==> config.mk <==
export PLATFORM = asap7
export DESIGN_NAME = debounce_array
export DESIGN_NICKNAME = d
export VERILOG_FILES = /design/src/rtl/debounce_array_pkg.sv /design/src/rtl/debounce_chan.sv /design/src/rtl/debounce_array.sv
export SDC_FILE = /design/constraint.sdc
export NUM_CORES = 1
export LEC_CHECK = 0
export BUFFER_PORTS_ARGS = -buffer_cell BUFx3_ASAP7_75t_R
export CAP_MARGIN = 20
export CORE_MARGIN = 2.5
export CORE_UTILIZATION = 40
export CORNER = TC
export CTS_BUF_LIST = BUFx16f_ASAP7_75t_R
export DETAILED_ROUTE_END_ITERATION = 7
export PLACE_DENSITY_LB_ADDON = 0.2
export SYNTH_ARGS = -nofsm -noshare
export SYNTH_HDL_FRONTEND = slang
export SYNTH_SLANG_ARGS = --single-unit
==> constraint.sdc <==
# times in ps, capacitances in fF
create_clock -name clk -period 343 [get_ports clk]
set_clock_uncertainty 15 [all_clocks]
set_input_delay 34.3 -clock clk [delete_from_list [all_inputs] [get_ports clk]]
set_output_delay 34.3 -clock clk [all_outputs]
set_load 2 [all_outputs]
==> src/rtl/debounce_array_pkg.sv <==
// rtl/debounce_array_pkg.sv - shared state encodings and default timing for the debouncer
package debounce_defs;

  typedef enum logic [1:0] {
    ST_LOW       = 2'd0,
    ST_WAIT_HIGH = 2'd1,
    ST_HIGH      = 2'd2,
    ST_WAIT_LOW  = 2'd3
  } deb_state_t;

  localparam int DEF_N            = 4;
  localparam int DEF_TICK_DIV     = 50_000;
  localparam int DEF_STABLE_TICKS = 40;
  localparam int DEF_LONG_TICKS   = 2_000;
  localparam int DEF_CW           = 16;

  // Counter width for a 0..v-1 counter, never below one bit.
  function automatic int cnt_width(input int v);
    return (v <= 2) ? 1 : $clog2(v);
  endfunction

endpackage

==> src/rtl/debounce_chan.sv <==
// rtl/debounce_chan.sv - one debounced channel: synchroniser, stability FSM, edge and long-press pulses
module debounce_chan
  import debounce_defs::*;
#(
  parameter int STABLE_TICKS = DEF_STABLE_TICKS,
  parameter int LONG_TICKS   = DEF_LONG_TICKS,
  parameter int CW           = DEF_CW
) (
  input  logic clk,
  input  logic rst_n,
  input  logic tick,
  input  logic sw,
  output logic level_o,
  output logic rise_o,
  output logic fall_o,
  output logic long_o
);

  localparam logic [CW-1:0] STABLE_LAST = CW'(STABLE_TICKS - 1);
  localparam logic [CW-1:0] LONG_MAX    = CW'(LONG_TICKS);
  localparam logic [CW-1:0] LONG_LAST   = CW'(LONG_TICKS - 1);
  localparam bit            LONG_EN     = (LONG_TICKS != 0);

  logic [1:0]    sync_q;
  logic          sync;
  deb_state_t    state;
  logic [CW-1:0] cnt;
  logic [CW-1:0] hold_cnt;

  assign sync = sync_q[1];

  always_ff @(posedge clk or negedge rst_n) begin
    if (!rst_n) begin
      sync_q <= 2'b00;
    end else begin
      sync_q <= {sync_q[0], sw};
    end
  end

  always_ff @(posedge clk or negedge rst_n) begin
    if (!rst_n) begin
      state    <= ST_LOW;
      cnt      <= '0;
      hold_cnt <= '0;
      level_o  <= 1'b0;
      rise_o   <= 1'b0;
      fall_o   <= 1'b0;
      long_o   <= 1'b0;
    end else begin
      rise_o <= 1'b0;
      fall_o <= 1'b0;
      long_o <= 1'b0;
      case (state)
        ST_LOW: begin
          if (sync) begin
            state <= ST_WAIT_HIGH;
            cnt   <= '0;
          end
        end
        ST_WAIT_HIGH: begin
          if (!sync) begin
            state <= ST_LOW;
            cnt   <= '0;
          end else if (tick) begin
            if (cnt == STABLE_LAST) begin
              state    <= ST_HIGH;
              level_o  <= 1'b1;
              rise_o   <= 1'b1;
              hold_cnt <= '0;
              cnt      <= '0;
            end else begin
              cnt <= cnt + CW'(1);
            end
          end
        end
        ST_HIGH: begin
          if (!sync) begin
            state <= ST_WAIT_LOW;
            cnt   <= '0;
          end else if (tick && LONG_EN && (hold_cnt != LONG_MAX)) begin
            // Saturates at LONG_TICKS so a press yields exactly one long pulse.
            hold_cnt <= hold_cnt + CW'(1);
            if (hold_cnt == LONG_LAST) long_o <= 1'b1;
          end
        end
        ST_WAIT_LOW: begin
          if (sync) begin
            state <= ST_HIGH;
            cnt   <= '0;
          end else if (tick) begin
            if (cnt == STABLE_LAST) begin
              state   <= ST_LOW;
              level_o <= 1'b0;
              fall_o  <= 1'b1;
              cnt     <= '0;
            end else begin
              cnt <= cnt + CW'(1);
            end
          end
        end
        default: state <= ST_LOW;
      endcase
    end
  end

endmodule

==> src/rtl/debounce_array.sv <==
// rtl/debounce_array.sv - N-channel debouncer sharing one prescaler tick
module debounce_array
  import debounce_defs::*;
#(
  parameter int N            = DEF_N,
  parameter int TICK_DIV     = DEF_TICK_DIV,
  parameter int STABLE_TICKS = DEF_STABLE_TICKS,
  parameter int LONG_TICKS   = DEF_LONG_TICKS,
  parameter int CW           = DEF_CW
) (
  input  logic         clk,
  input  logic         rst_n,
  input  logic [N-1:0] sw_in,
  output logic [N-1:0] level_o,
  output logic [N-1:0] rise_o,
  output logic [N-1:0] fall_o,
  output logic [N-1:0] long_o,
  output logic         tick_o
);

  localparam int            PW       = cnt_width(TICK_DIV);
  localparam logic [PW-1:0] DIV_LAST = PW'(TICK_DIV - 1);

  logic [PW-1:0] div_cnt;
  logic          tick;

  // Tick is decoded from the count so it is high exactly while the count sits at its last value.
  assign tick   = (div_cnt == DIV_LAST);
  assign tick_o = tick;

  always_ff @(posedge clk or negedge rst_n) begin
    if (!rst_n) begin
      div_cnt <= '0;
    end else if (tick) begin
      div_cnt <= '0;
    end else begin
      div_cnt <= div_cnt + PW'(1);
    end
  end

  for (genvar i = 0; i < N; i++) begin : g_chan
    debounce_chan #(
      .STABLE_TICKS(STABLE_TICKS),
      .LONG_TICKS  (LONG_TICKS),
      .CW          (CW)
    ) u_chan (
      .clk    (clk),
      .rst_n  (rst_n),
      .tick   (tick),
      .sw     (sw_in[i]),
      .level_o(level_o[i]),
      .rise_o (rise_o[i]),
      .fall_o (fall_o[i]),
      .long_o (long_o[i])
    );
  end

endmodule
==> results of run 1 <==
metal layers:
layer	GRT usage	share of wire	vias to the layer above	wire length [um]
M7	0	0	-	0
M3	0.125	0.50	461	1490
M2	0.151	0.42	6355	1260
M1	-	-	4309	-
M6	0	0	0	0
M4	0.0151	0.073	40	220
M5	0.0108	0.013	0	38
worst register-to-register path, stage by stage, from the launching register on:
cell	delay (ps)
DFFASRHQNx1	68
NAND2x1	13
OR5x1	59
BUFx3	27
OR3x1	40
BUFx3	30
OR3x1	34
XOR2x2	35
AND2x2	19
cell type report:
| class | count | area (um^2) |
|---|---|---|
| Clock buffer | 17 | 5.45 |
| Clock inverter | 12 | 0.714 |
| Fill cell | 1972 | 177 |
| Inverter | 134 | 5.90 |
| Multi-Input combinational cell | 708 | 73.8 |
| Sequential cell | 176 | 66.7 |
| Tap cell | 140 | 4.08 |
| Tie cell | 176 | 7.70 |
| Timing Repair Buffer | 232 | 21.6 |
stage by stage:
| step | std cells | util | total power (W) | worst slack, ps | hold slack (ps) |
|---|---|---|---|---|---|
| 6_report | 1595 | 0.512 | 0.000995 | -16.1 | 8.12 |
| 5_1_grt | 1595 | 0.512 | 0.00103 | -23.5 | 5.20 |
| 4_1_cts | 1591 | 0.510 | 0.00100 | -21.7 | 1.53 |
| 3_5_place_dp | 1519 | 0.480 | 0.000407 | -25.4 | 23.5 |
| 3_3_place_gp | 1519 | 0.480 | 0.000407 | -21.2 | 23.5 |
| 2_1_floorplan | 1240 | - | 0.000386 | -48.2 | -1.86 |
synthesized netlist by cell type (all sizes together), types with 11 or more instances:
master       n  area [um^2]
DFFASRHQN  176         66.7
INV        134         5.86
AO21        84         7.35
OR3         66         5.77
AND2        64         5.60
AND3        60         5.25
BUF         49         3.76
NAND2       49         4.29
NOR2        46         4.02
OR4         44         4.49
OA21        36         3.67
OAI21       36         4.20
OR5         31         3.62
AND4        30         3.06
AOI21       28         3.27
OR2         23         2.01
XNOR2       21         3.37
XOR2        20         3.21
AND5        19         2.22
OAI22       11         1.60
final timing paths:
path	to	slack (ps)
setup / recovery	g_chan[1].u_chan.cnt[2]$_DFFE_PN0P_	-16
hold / removal	g_chan[1].u_chan.sync_q[0]$_DFF_PN0_	8
setup reg to reg	g_chan[1].u_chan.cnt[2]$_DFFE_PN0P_	-16
hold reg to reg	g_chan[3].u_chan.sync_q[1]$_DFF_PN0_	31
max in group asynchronous	g_chan[1].u_chan.state[0]$_DFFE_PN0P_	175
min in group asynchronous	g_chan[1].u_chan.cnt[4]$_DFFE_PN0P_	12
kinds of logic (layout without fill, tap and decap cells):
| logic type | count (synthesis) | in the layout | share of synthesized area |
|---|---|---|---|
| and+or+nand+nor | 444 | 446 | 0.284 |
| AOI/OAI and AO/OA | 220 | 221 | 0.159 |
| buffers and inverters | 183 | 395 | 0.0646 |
| DFF | 176 | 176 | 0.448 |
| xor gates and xnor gates | 41 | 41 | 0.0442 |
| other | 1 | 176 | 0.000294 |
timing repair:
item	in CTS	in global routing
gates resized for setup	28	9
pin swaps	39	22
setup buffers	23	5
endpoints found under the setup margin	123	118
hold buffers	16	0
endpoints found under the hold margin	56	0
gates cloned	4	1
sequential cells by signal, indices dropped and copies added (netlist names):
name and flops:
g_chan.u_chan.sync_q 8, g_chan.u_chan.rise_o 4, g_chan.u_chan.long_o 4, g_chan.u_chan.fall_o 4
g_chan.u_chan.cnt 64, g_chan.u_chan.level_o 4, g_chan.u_chan.hold_cnt 64, g_chan.u_chan.state 8
div_cnt 16
power breakdown:
group	switching, W	internal, W	leakage, nW
logic	0.0000426	0.0000162	134
clock network	0.000244	0.000347	9.34
registers	0.00000222	0.000343	25.3
==> metrics.md, run 1 <==
| Metric | Value |
|---|---|
| Status | complete, but fails checks |
| Failing checks | negative setup slack |
| Netlist Area Pre-Place | roughly 150 um^2 |
| Post-Synthesis Cells | roughly 1100 |
| Number of buffers created by CTS | 17 |
| Latest clock arrival within the worst-skew pair | 63 ps |
| Worst r2r path cells | 8 |
| Top library cells by usage in the layout, fill and taps aside | BUFx3 (191), DFFASRHQNx1 (176), TIEHIx1 (176), INVx1 (136), AO21x1 (84) |
| Vias per cell | around 7 |
| Htree depth | 4 |
| Endpoint type of the worst setup path | flip-flop |
| Slew Viols, Final | 0 |
| Vias in the first global route | 10025 |
| Worst Path Max Fanout | 5 |
| CP Launch Type | flip-flop |
| Root Driver | BUFx16f |
| Core Footprint | ~360 um^2 |
| Critical R2R Launch | div_cnt[10]$_DFF_PN0_ |
| Worst Hold Launch | sw_in[1] |
| Syn avg cell area | between 0.1 and 0.15 um^2 |
| CP max-delay cell | DFFASRHQNx1 |
| Final Cell Area | 186 um^2 |
| Drt pass-1 iters | 4 |
| DRC viols | 0 |
| Pleak | about 170 nW |
| Die Y | ~24 um |
| Wirelength, routed | 3.01 mm |
| Slew margin rel. | 0.312 |
| Max clock buf depth | 2 |
| Final hold vios | 0 |
| Chip Width | 24.3 um |
| Seq cells post-synth | ~180 |
| VDD IR-drop max | approximately 0.0043 V |
| Critical Path Stages | 8 |
| CTS tree | done |
| Slowest Stage Delay on Critical Path | between 60 and 70 ps |
| Hold Path Class | in2reg |
| Final Worst Setup Slack | -16.1 ps |
| Antenna Cells | 0 |
| Total gr overflow | 0 |
| Max-cap violations | 0 |
| Global-route wire length before repair | between 4 and 5 mm |
| Crit path time final | 359 ps |
| Cell Pwr Density | around 5300 nW/um^2 |
| Max Clk Rate | 2.78 GHz |
| WP buf/inv | 2 |
| RSZ-0062 raised after global routing | yes |
| Least-Margin Pin Slew | between 200 and 250 ps |
| Largest net degree at the start of global routing | 44 |
| Die area | 590 um^2 |
| Seq/Total Area, Yosys | 0.448 |
| Placer Congestion | about 0.54 |
| Commonest non-fill, non-tap cell in the layout | BUFx3 |
| IO Pins | 23 |
| PortBufs | 22 |
| Async S/R FF share, synth | 1.00 |
| Critical path origin | div_cnt[10]$_DFF_PN0_ |
| Initial core utilization | 0.410 |
| Remaining antenna violation count | 0 |
| Clock Sinks | between 150 and 200 |
| Vias | ~11000 |
| Layout cell share with drive strength beyond 1 | 0.309 |
| CP top delay family | simple AND/OR/NAND/NOR gates |
| Area Growth Syn to Fin | 24.9% |
| Detailed Route Iter0 Violations | 224 |
| Final setup violation count | between 50 and 60 |
| Worst EP required | ~370 ps |
| WS Path Type | reg2reg |
| Final nets | between 1000 and 1500 |
| Final period util | 1.05 |
| Worst path cell trace | NAND2x1 > OR5x1 > BUFx3 > OR3x1 > BUFx3 > OR3x1 > XOR2x2 > AND2x2 |
| All-Layer GR Usage | 0.0622 |
| Prevailing post-synth register cell | DFFASRHQNx1 |
| Average wire per standard cell | 1.89 um |
| CTS clk-pin slew, worst paths | around 13 ps |
| Fin Setup TNS | -376 ps |
| Hold Path Cell Cnt | 4 |
| Post-synthesis cell type count | 34 |
| Critical path data arrival time | around 380 ps |
| Placed Area | roughly 170 um^2 |
| Synthesis Warnings | 1 |
| DP Wirelength | approximately 2.2 mm |
| # rows | 70 |
No activity file was read; power rests on OpenSTA's default activity.
==> run 2: changes to the inputs <==
CTS_BUF_LIST = not set   (was BUFx16f_ASAP7_75t_R)
==> run 2 against run 1 <==
Net effect: the flow still finishes with violations (negative setup slack); die area is the same; sequential share of layout area is 0.23 points higher; wire length fell by 0.33%; combinational power rose by 2%; utilization is 0.33 points lower; critical endpoint is now g_chan[1].u_chan.cnt[12]$_DFFE_PN0P_; critical path depth unchanged; critical path type unchanged; clock power shrank 15%; largest cell class unchanged; global-route usage about the same; register-to-register slack got worse by 8 ps; largest power group unchanged; via count shrank 0.44%; first-iteration DRC count is 6.7% higher.
==> metrics.md, run 2 (same netlist as run 1, synthesis figures left out) <==
| Metric | Value |
|---|---|
| Max Clk Rate | 2.72 GHz (-2.2%) |
| WS Path Type | reg2reg |
| Latest clock arrival within the worst-skew pair | 88 ps (+25 ps) |
| Grt M4 use | 0.0148 (-0.000327) |
| # rows | 70 (unchanged) |
| All-Layer GR Usage | 0.0619 (-0.000300) |
| Slew margin rel. | 0.610 (+0.298) |
| Final setup violation count | 63 (+24%) |
| Antenna Cells | 0 (unchanged) |
| Htree depth | 4 (unchanged) |
| Pleak | 166 nW (-1.9%) |
| Average wire per standard cell | 1.87 um (-0.58%) |
| DRC viols | 0 (unchanged) |
| Largest regs | g_chan.u_chan.cnt (64), g_chan.u_chan.hold_cnt (64), div_cnt (16) |
| Area Growth Syn to Fin | 24.1% |
| Vias | 11116 (-0.44%) |
| PortBufs | 22 (unchanged) |
| Remaining antenna violation count | 0 (unchanged) |
| Global-route wire length before repair | 4.86 mm (-0.49%) |
| Detailed Route Iter0 Violations | 239 (+6.7%) |
| Hold Path Class | in2async |
| Cell Pwr Density | 4890 nW/um^2 (-8.5%) |
| Core Footprint | 363 um^2 (unchanged) |
| Critical path data arrival time | 420 ps (+35 ps) |
| Vias in the first global route | 10035 (+0.10%) |
| Initial core utilization | 0.410 (unchanged) |
| Global-route M2 utilization | 0.150 (-0.00122) |
| Wirelength, routed | 3.00 mm (-0.33%) |
| Final period util | 1.07 (+0.0240) |
| Worst Path Max Fanout | 9 (+4) |
| CP Launch Type | flip-flop |
| Final hold vios | 0 (unchanged) |
| IO Pins | 23 (unchanged) |
| CTS tree | done |
| Commonest non-fill, non-tap cell in the layout | BUFx3 |
| Critical path origin | div_cnt[10]$_DFF_PN0_ |
| Drt pass-1 iters | 4 (unchanged) |
| Endpoint type of the worst setup path | flip-flop |
| Fillcell total | 1983 (+0.56%) |
| Chip Width | 24.3 um (unchanged) |
| Vias per cell | 6.95 (-0.69%) |
| Place WS | -25.4 ps (unchanged) |
| Die Y | 24.3 um (unchanged) |
| Worst EP required | 395 ps (+27 ps) |
| RSZ-0062 raised after global routing | yes |
| Number of buffers created by CTS | 17 (unchanged) |
| Total gr overflow | 0 (unchanged) |
| Crit path time final | 367 ps (+8.23 ps) |
| Max clock buf depth | 2 (unchanged) |
| Placer Congestion | 0.536 (unchanged) |
| Least-Margin Pin Slew | 125 ps (-95.3 ps) |
| Slew Viols, Final | 0 (unchanged) |
| Routing usage on M3 | 0.124 (-0.000499) |
| Max-cap violations | 0 (unchanged) |
| Clock Sinks | 176 (unchanged) |
| CTS clk-pin slew, worst paths | 16 ps (+3 ps) |
| Status | complete, but fails checks |
| DP Wirelength | 2.17 mm (unchanged) |
| Failing checks | negative setup slack |
| Final nets | 1455 (+0.28%) |
| Top library cells by usage in the layout, fill and taps aside | BUFx3 (190), DFFASRHQNx1 (176), TIEHIx1 (176), INVx1 (133), AO21x1 (84) |
| Register area | 66.7 um^2 (unchanged) |
| Largest net degree at the start of global routing | 53 (+20%) |
| VDD IR-drop max | 0.00267 V (-38%) |
| Die area | 590 um^2 (unchanged) |
| Root Driver | BUFx4 |
| Final Worst Setup Slack | -24.4 ps (-8.23 ps) |
| Overall Power | 0.000904 W (-9.1%) |
| Multi-input combinational cell area | 73.7 um^2 (about the same) |
| Critical R2R Launch | div_cnt[10]$_DFF_PN0_ |
| Most Used Layer, Global Route | M2 |
| Layout cell share with drive strength beyond 1 | 0.312 (+0.00327) |
==> run 2: cell types whose count changed in the layout (fill, tap and decap cells not counted) <==
| cell | before | now |
|---|---|---|
| BUFx12f | 1 | 0 |
| BUFx4 | 0 | 1 |
| BUFx6f | 20 | 18 |
| INVx1 | 136 | 133 |
| BUFx3 | 191 | 190 |
| BUFx2 | 16 | 26 |
| BUFx16f | 17 | 0 |
| BUFx10 | 1 | 21 |
| INVx2 | 6 | 0 |
| NAND2x1 | 47 | 48 |
| BUFx8 | 0 | 3 |
| NAND2x2 | 2 | 1 |
==> run 2: layout make-up <==
type,count,area share
Tie cell,176,0.0417
Clock buffer,26,0.0257
Multi-Input combinational cell,708,0.399
Inverter,134,0.0320
Timing Repair Buffer,236,0.117
Clock inverter,3,0.00126
Tap cell,140,0.0221
Sequential cell,176,0.361
==> run 2: path summary, 6_finish.rpt <==
check,end,slack (ps),cells after the start
max in group asynchronous,g_chan[1].u_chan.hold_cnt[8]$_DFFE_PN0P_,248,5
min reg2reg,g_chan[3].u_chan.sync_q[1]$_DFF_PN0_,31,1
min,g_chan[0].u_chan.long_o$_DFF_PN0_,6,5
min in group clk,g_chan[1].u_chan.sync_q[0]$_DFF_PN0_,15,6
max reg2reg,g_chan[1].u_chan.cnt[12]$_DFFE_PN0P_,-24,8
max,g_chan[1].u_chan.cnt[12]$_DFFE_PN0P_,-24,8
==> run 2: repair_timing <==
item	4_1_cts	5_1_grt
gates cloned	5	0
setup buffers	17	6
hold buffers	24	0
hold endpoints to repair	56	0
pin swaps	26	15
setup endpoints to repair	120	130
==> run 2: worst max-delay path: stages, from the launching register on <==
cell         delay (ps)
DFFASRHQNx1          69
NAND2x1              13
OR5x1                54
BUFx3                34
OR3x1                45
BUFx3                27
OR4x1                37
XOR2x2               34
AND2x2               19
==> run 2: routing by layer <==
metal / routed length (um) / up-vias
M7: 0 / -
M6: 0 / 0
M5: 39 / 0
M4: 221 / 36
M3: 1480 / 510
M2: 1260 / 6253
M1: - / 4317
==> run 2: per-stage QoR <==
step / utilization / hold slack [ps] / TNS [ps] / std cells / area, um^2
6_report: 0.509 / 5.82 / -516 / 1599 / 185
2_1_floorplan: - / -1.86 / -1280 / 1240 / 158
3_5_place_dp: 0.480 / 23.5 / -926 / 1519 / 174
3_3_place_gp: 0.480 / 23.5 / -640 / 1519 / 174
4_1_cts: 0.507 / 6.64 / -1097 / 1594 / 184
5_1_grt: 0.509 / 5.17 / -1301 / 1599 / 185
==> run 2: power by group <==
group	internal [W]	switching, W
Combinational	0.0000174	0.0000429
Sequential	0.000341	0.00000221
Clock	0.000284	0.000217
Total	0.000642	0.000262
==> run 3: changes to the inputs <==
PLACE_DENSITY_LB_ADDON = not set   (was 0.2)
==> run 3 against run 2 <==
Net effect: the run still ends with negative setup slack unresolved; critical path type is now reg2out; largest cell class unchanged; flip-flop and latch count did not move; via count up 1.0%; register-to-register slack hardly changed; power grew 0.53%; sequential power barely moved; non-clock buffer count increased by 2; die area did not move; critical endpoint is now tick_o; utilization increased by 0.38 points.
==> metrics.md, run 3 (same netlist as run 1, synthesis figures left out) <==
| Metric | Value |
|---|---|
| Status | complete, but fails checks |
| Failing checks | negative setup slack |
| Final Worst Setup Slack | -25.4 ps (-1.05 ps) |
| Top sig layer | M5 |
| Slew Viols, Final | 0 (unchanged) |
| Slowest Stage Delay on Critical Path | 61 ps (-8 ps) |
| Vias per cell | 6.99 (+0.56%) |
| DP Wirelength | 2.14 mm (-1.1%) |
| Multi-input combinational cell area | 74.0 um^2 (+0.42%) |
| Final setup violation count | 81 (+29%) |
| Final Cell Area | 186 um^2 (+0.74%) |
| CTS clk-pin slew, worst paths | 18 ps (+2 ps) |
| Commonest non-fill, non-tap cell in the layout | BUFx3 |
| WS Path Type | reg2out |
| CTS tree | done |
| Average wire per standard cell | 1.87 um (-0.20%) |
| Internal reg-to-reg setup slack | -25 ps (about the same) |
| Area Growth Syn to Fin | 25.0% |
| Cell Pwr Density | 4880 nW/um^2 (-0.21%) |
| Endpoint type of the worst setup path | output pin |
| DRC viols | 0 (unchanged) |
| RSZ-0062 raised after global routing | yes |
| Placed Area | 174 um^2 (about the same) |
| Die area | 590 um^2 (unchanged) |
| Global-route wire length before repair | 4.95 mm (+1.8%) |
| Core Footprint | 363 um^2 (unchanged) |
| Max-cap violations | 0 (unchanged) |
| # rows | 70 (unchanged) |
| All-Layer GR Usage | 0.0623 (+0.000454) |
| VDD IR-drop max | 0.00374 V (+40%) |
| Slew margin rel. | 0.258 (-0.353) |
| Register area | 66.7 um^2 (unchanged) |
| DRT M2 WL | 1.26 mm (+0.72%) |
| Initial core utilization | 0.410 (unchanged) |
| RR Endpoint | g_chan[0].u_chan.cnt[8]$_DFFE_PN0P_ |
| Final hold vios | 0 (unchanged) |
| Layout cell share with drive strength beyond 1 | 0.318 (+0.00601) |
| IO Pins | 23 (unchanged) |
| Chip Width | 24.3 um (unchanged) |
| Max Clk Rate | 2.71 GHz (-0.29%) |
| Worst r2r path cells | 7 (-1) |
| Latest clock arrival within the worst-skew pair | 89 ps (about the same) |
| Total gr overflow | 0 (unchanged) |
| Top library cells by usage in the layout, fill and taps aside | BUFx3 (193), DFFASRHQNx1 (176), TIEHIx1 (176), INVx1 (133), AO21x1 (84) |
| Htree depth | 4 (unchanged) |
| Worst EP required | 294 ps (-102 ps) |
| Least-Margin Pin Slew | 238 ps (+113 ps) |
| Critical R2R Launch | div_cnt[1]$_DFF_PN0_ |
| Worst Path Max Fanout | 2 (-7) |
| M3 Routed Length | 1.50 mm (+1.1%) |
| Vias in the first global route | 10354 (+3.2%) |
| Worst path cell trace | OR4x1 > BUFx3 > BUFx6f > OR3x2 > INVx4 > BUFx12f > BUFx6f |
| Crit path time final | 368 ps (+1.05 ps) |
| Pleak | 167 nW (+1.0%) |
| Dpl cells | 1518 (-0.066%) |
| Remaining antenna violation count | 0 (unchanged) |
| Die Y | 24.3 um (unchanged) |
| Most frequent CP cell | BUFx6f |
| Largest regs | g_chan.u_chan.cnt (64), g_chan.u_chan.hold_cnt (64), div_cnt (16) |
| CP Launch Type | flip-flop |
| Largest net degree at the start of global routing | 53 (unchanged) |
| Final nets | 1459 (+0.27%) |
| Wirelength, routed | 3.00 mm (+0.23%) |
| Clock Sinks | 176 (unchanged) |
| Antenna Cells | 0 (unchanged) |
| CP max-delay cell | DFFASRHQNx1 |
| Critical path data arrival time | 319 ps (-101 ps) |
| Routed wl M4 | 205 um (-7.2%) |
| Final period util | 1.07 (+0.00307) |
| Root Driver | BUFx4 |
| Detailed Route Iter0 Violations | 271 (+13%) |
| Drt pass-1 iters | 4 (unchanged) |
| Hold Path Class | in2async |
| Max clock buf depth | 2 (unchanged) |
| Placer Congestion | 0.558 (+4.2%) |
| PortBufs | 22 (unchanged) |
| Number of buffers created by CTS | 17 (unchanged) |
| Overall Power | 0.000909 W (+0.53%) |
| Fin cells | 1606 (+0.44%) |
| Fillcell total | 1925 (-2.9%) |
| Vias | 11227 (+1.0%) |
run 3: how the worst max path moves through the flow:
stage | startpoint | to | cells after the start
after global routing | div_cnt[2]$_DFF_PN0_ | tick_o | 7
after global placement | div_cnt[1]$_DFF_PN0_ | g_chan[1].u_chan.cnt[10]$_DFFE_PN0P_ | 7
after detailed placement | div_cnt[2]$_DFF_PN0_ | g_chan[0].u_chan.cnt[14]$_DFFE_PN0P_ | 7
after floorplan | div_cnt[0]$_DFF_PN0_ | g_chan[3].u_chan.hold_cnt[2]$_DFFE_PN0P_ | 8
after CTS | div_cnt[5]$_DFF_PN0_ | tick_o | 7
final | div_cnt[1]$_DFF_PN0_ | tick_o | 7
run 3: worst max-delay path: cells and delay by family, from the launching register on:
kind | cells | cell delay, ps
buffers and inverters | 5 | 83
AND/OR/NAND/NOR | 2 | 85
flip-flops | 1 | 61
run 3: layout make-up:
cell class | count | area share
Sequential cell | 176 | 0.358
Clock buffer | 20 | 0.0211
Timing Repair Buffer | 238 | 0.118
Inverter | 134 | 0.0317
Tap cell | 140 | 0.0219
Clock inverter | 12 | 0.00979
Tie cell | 176 | 0.0414
Multi-Input combinational cell | 710 | 0.398
run 3: timing repair:
item / 4_1_cts / 5_1_grt
cloned: 5 / 1
setup buffers: 18 / 9
pin swaps: 37 / 24
endpoints found under the hold margin: 87 / 0
hold buffers: 24 / 0
gates resized for setup: 27 / 11
endpoints found under the setup margin: 85 / 127
run 3: layer usage:
| layer | global-route usage | vias to the layer above |
|---|---|---|
| M5 | 0.0112 | 0 |
| M3 | 0.125 | 486 |
| M1 | - | 4331 |
| M2 | 0.151 | 6367 |
| M4 | 0.0149 | 43 |
| M6 | 0 | 0 |
| M7 | 0 | - |
run 3: where the power goes:
| part | internal [W] | leakage, nW | switching (W) |
|---|---|---|---|
| sequential | 0.000341 | 25.3 | 0.00000189 |
| combinational | 0.0000168 | 135 | 0.0000432 |
| clock | 0.000256 | 7.27 | 0.000251 |
run 3: stage by stage:
stage                     setup TNS, ps   util  hold WS [ps]  worst slack (ps)
after floorplan                   -1280      -         -1.86             -48.2
after global placement             -310  0.479          23.4             -20.1
after detailed placement           -501  0.479          23.5             -24.8
after CTS                          -792  0.508          1.92             -33.7
after global routing              -1744  0.512         0.845             -40.5
final                              -832  0.512          3.01             -25.4
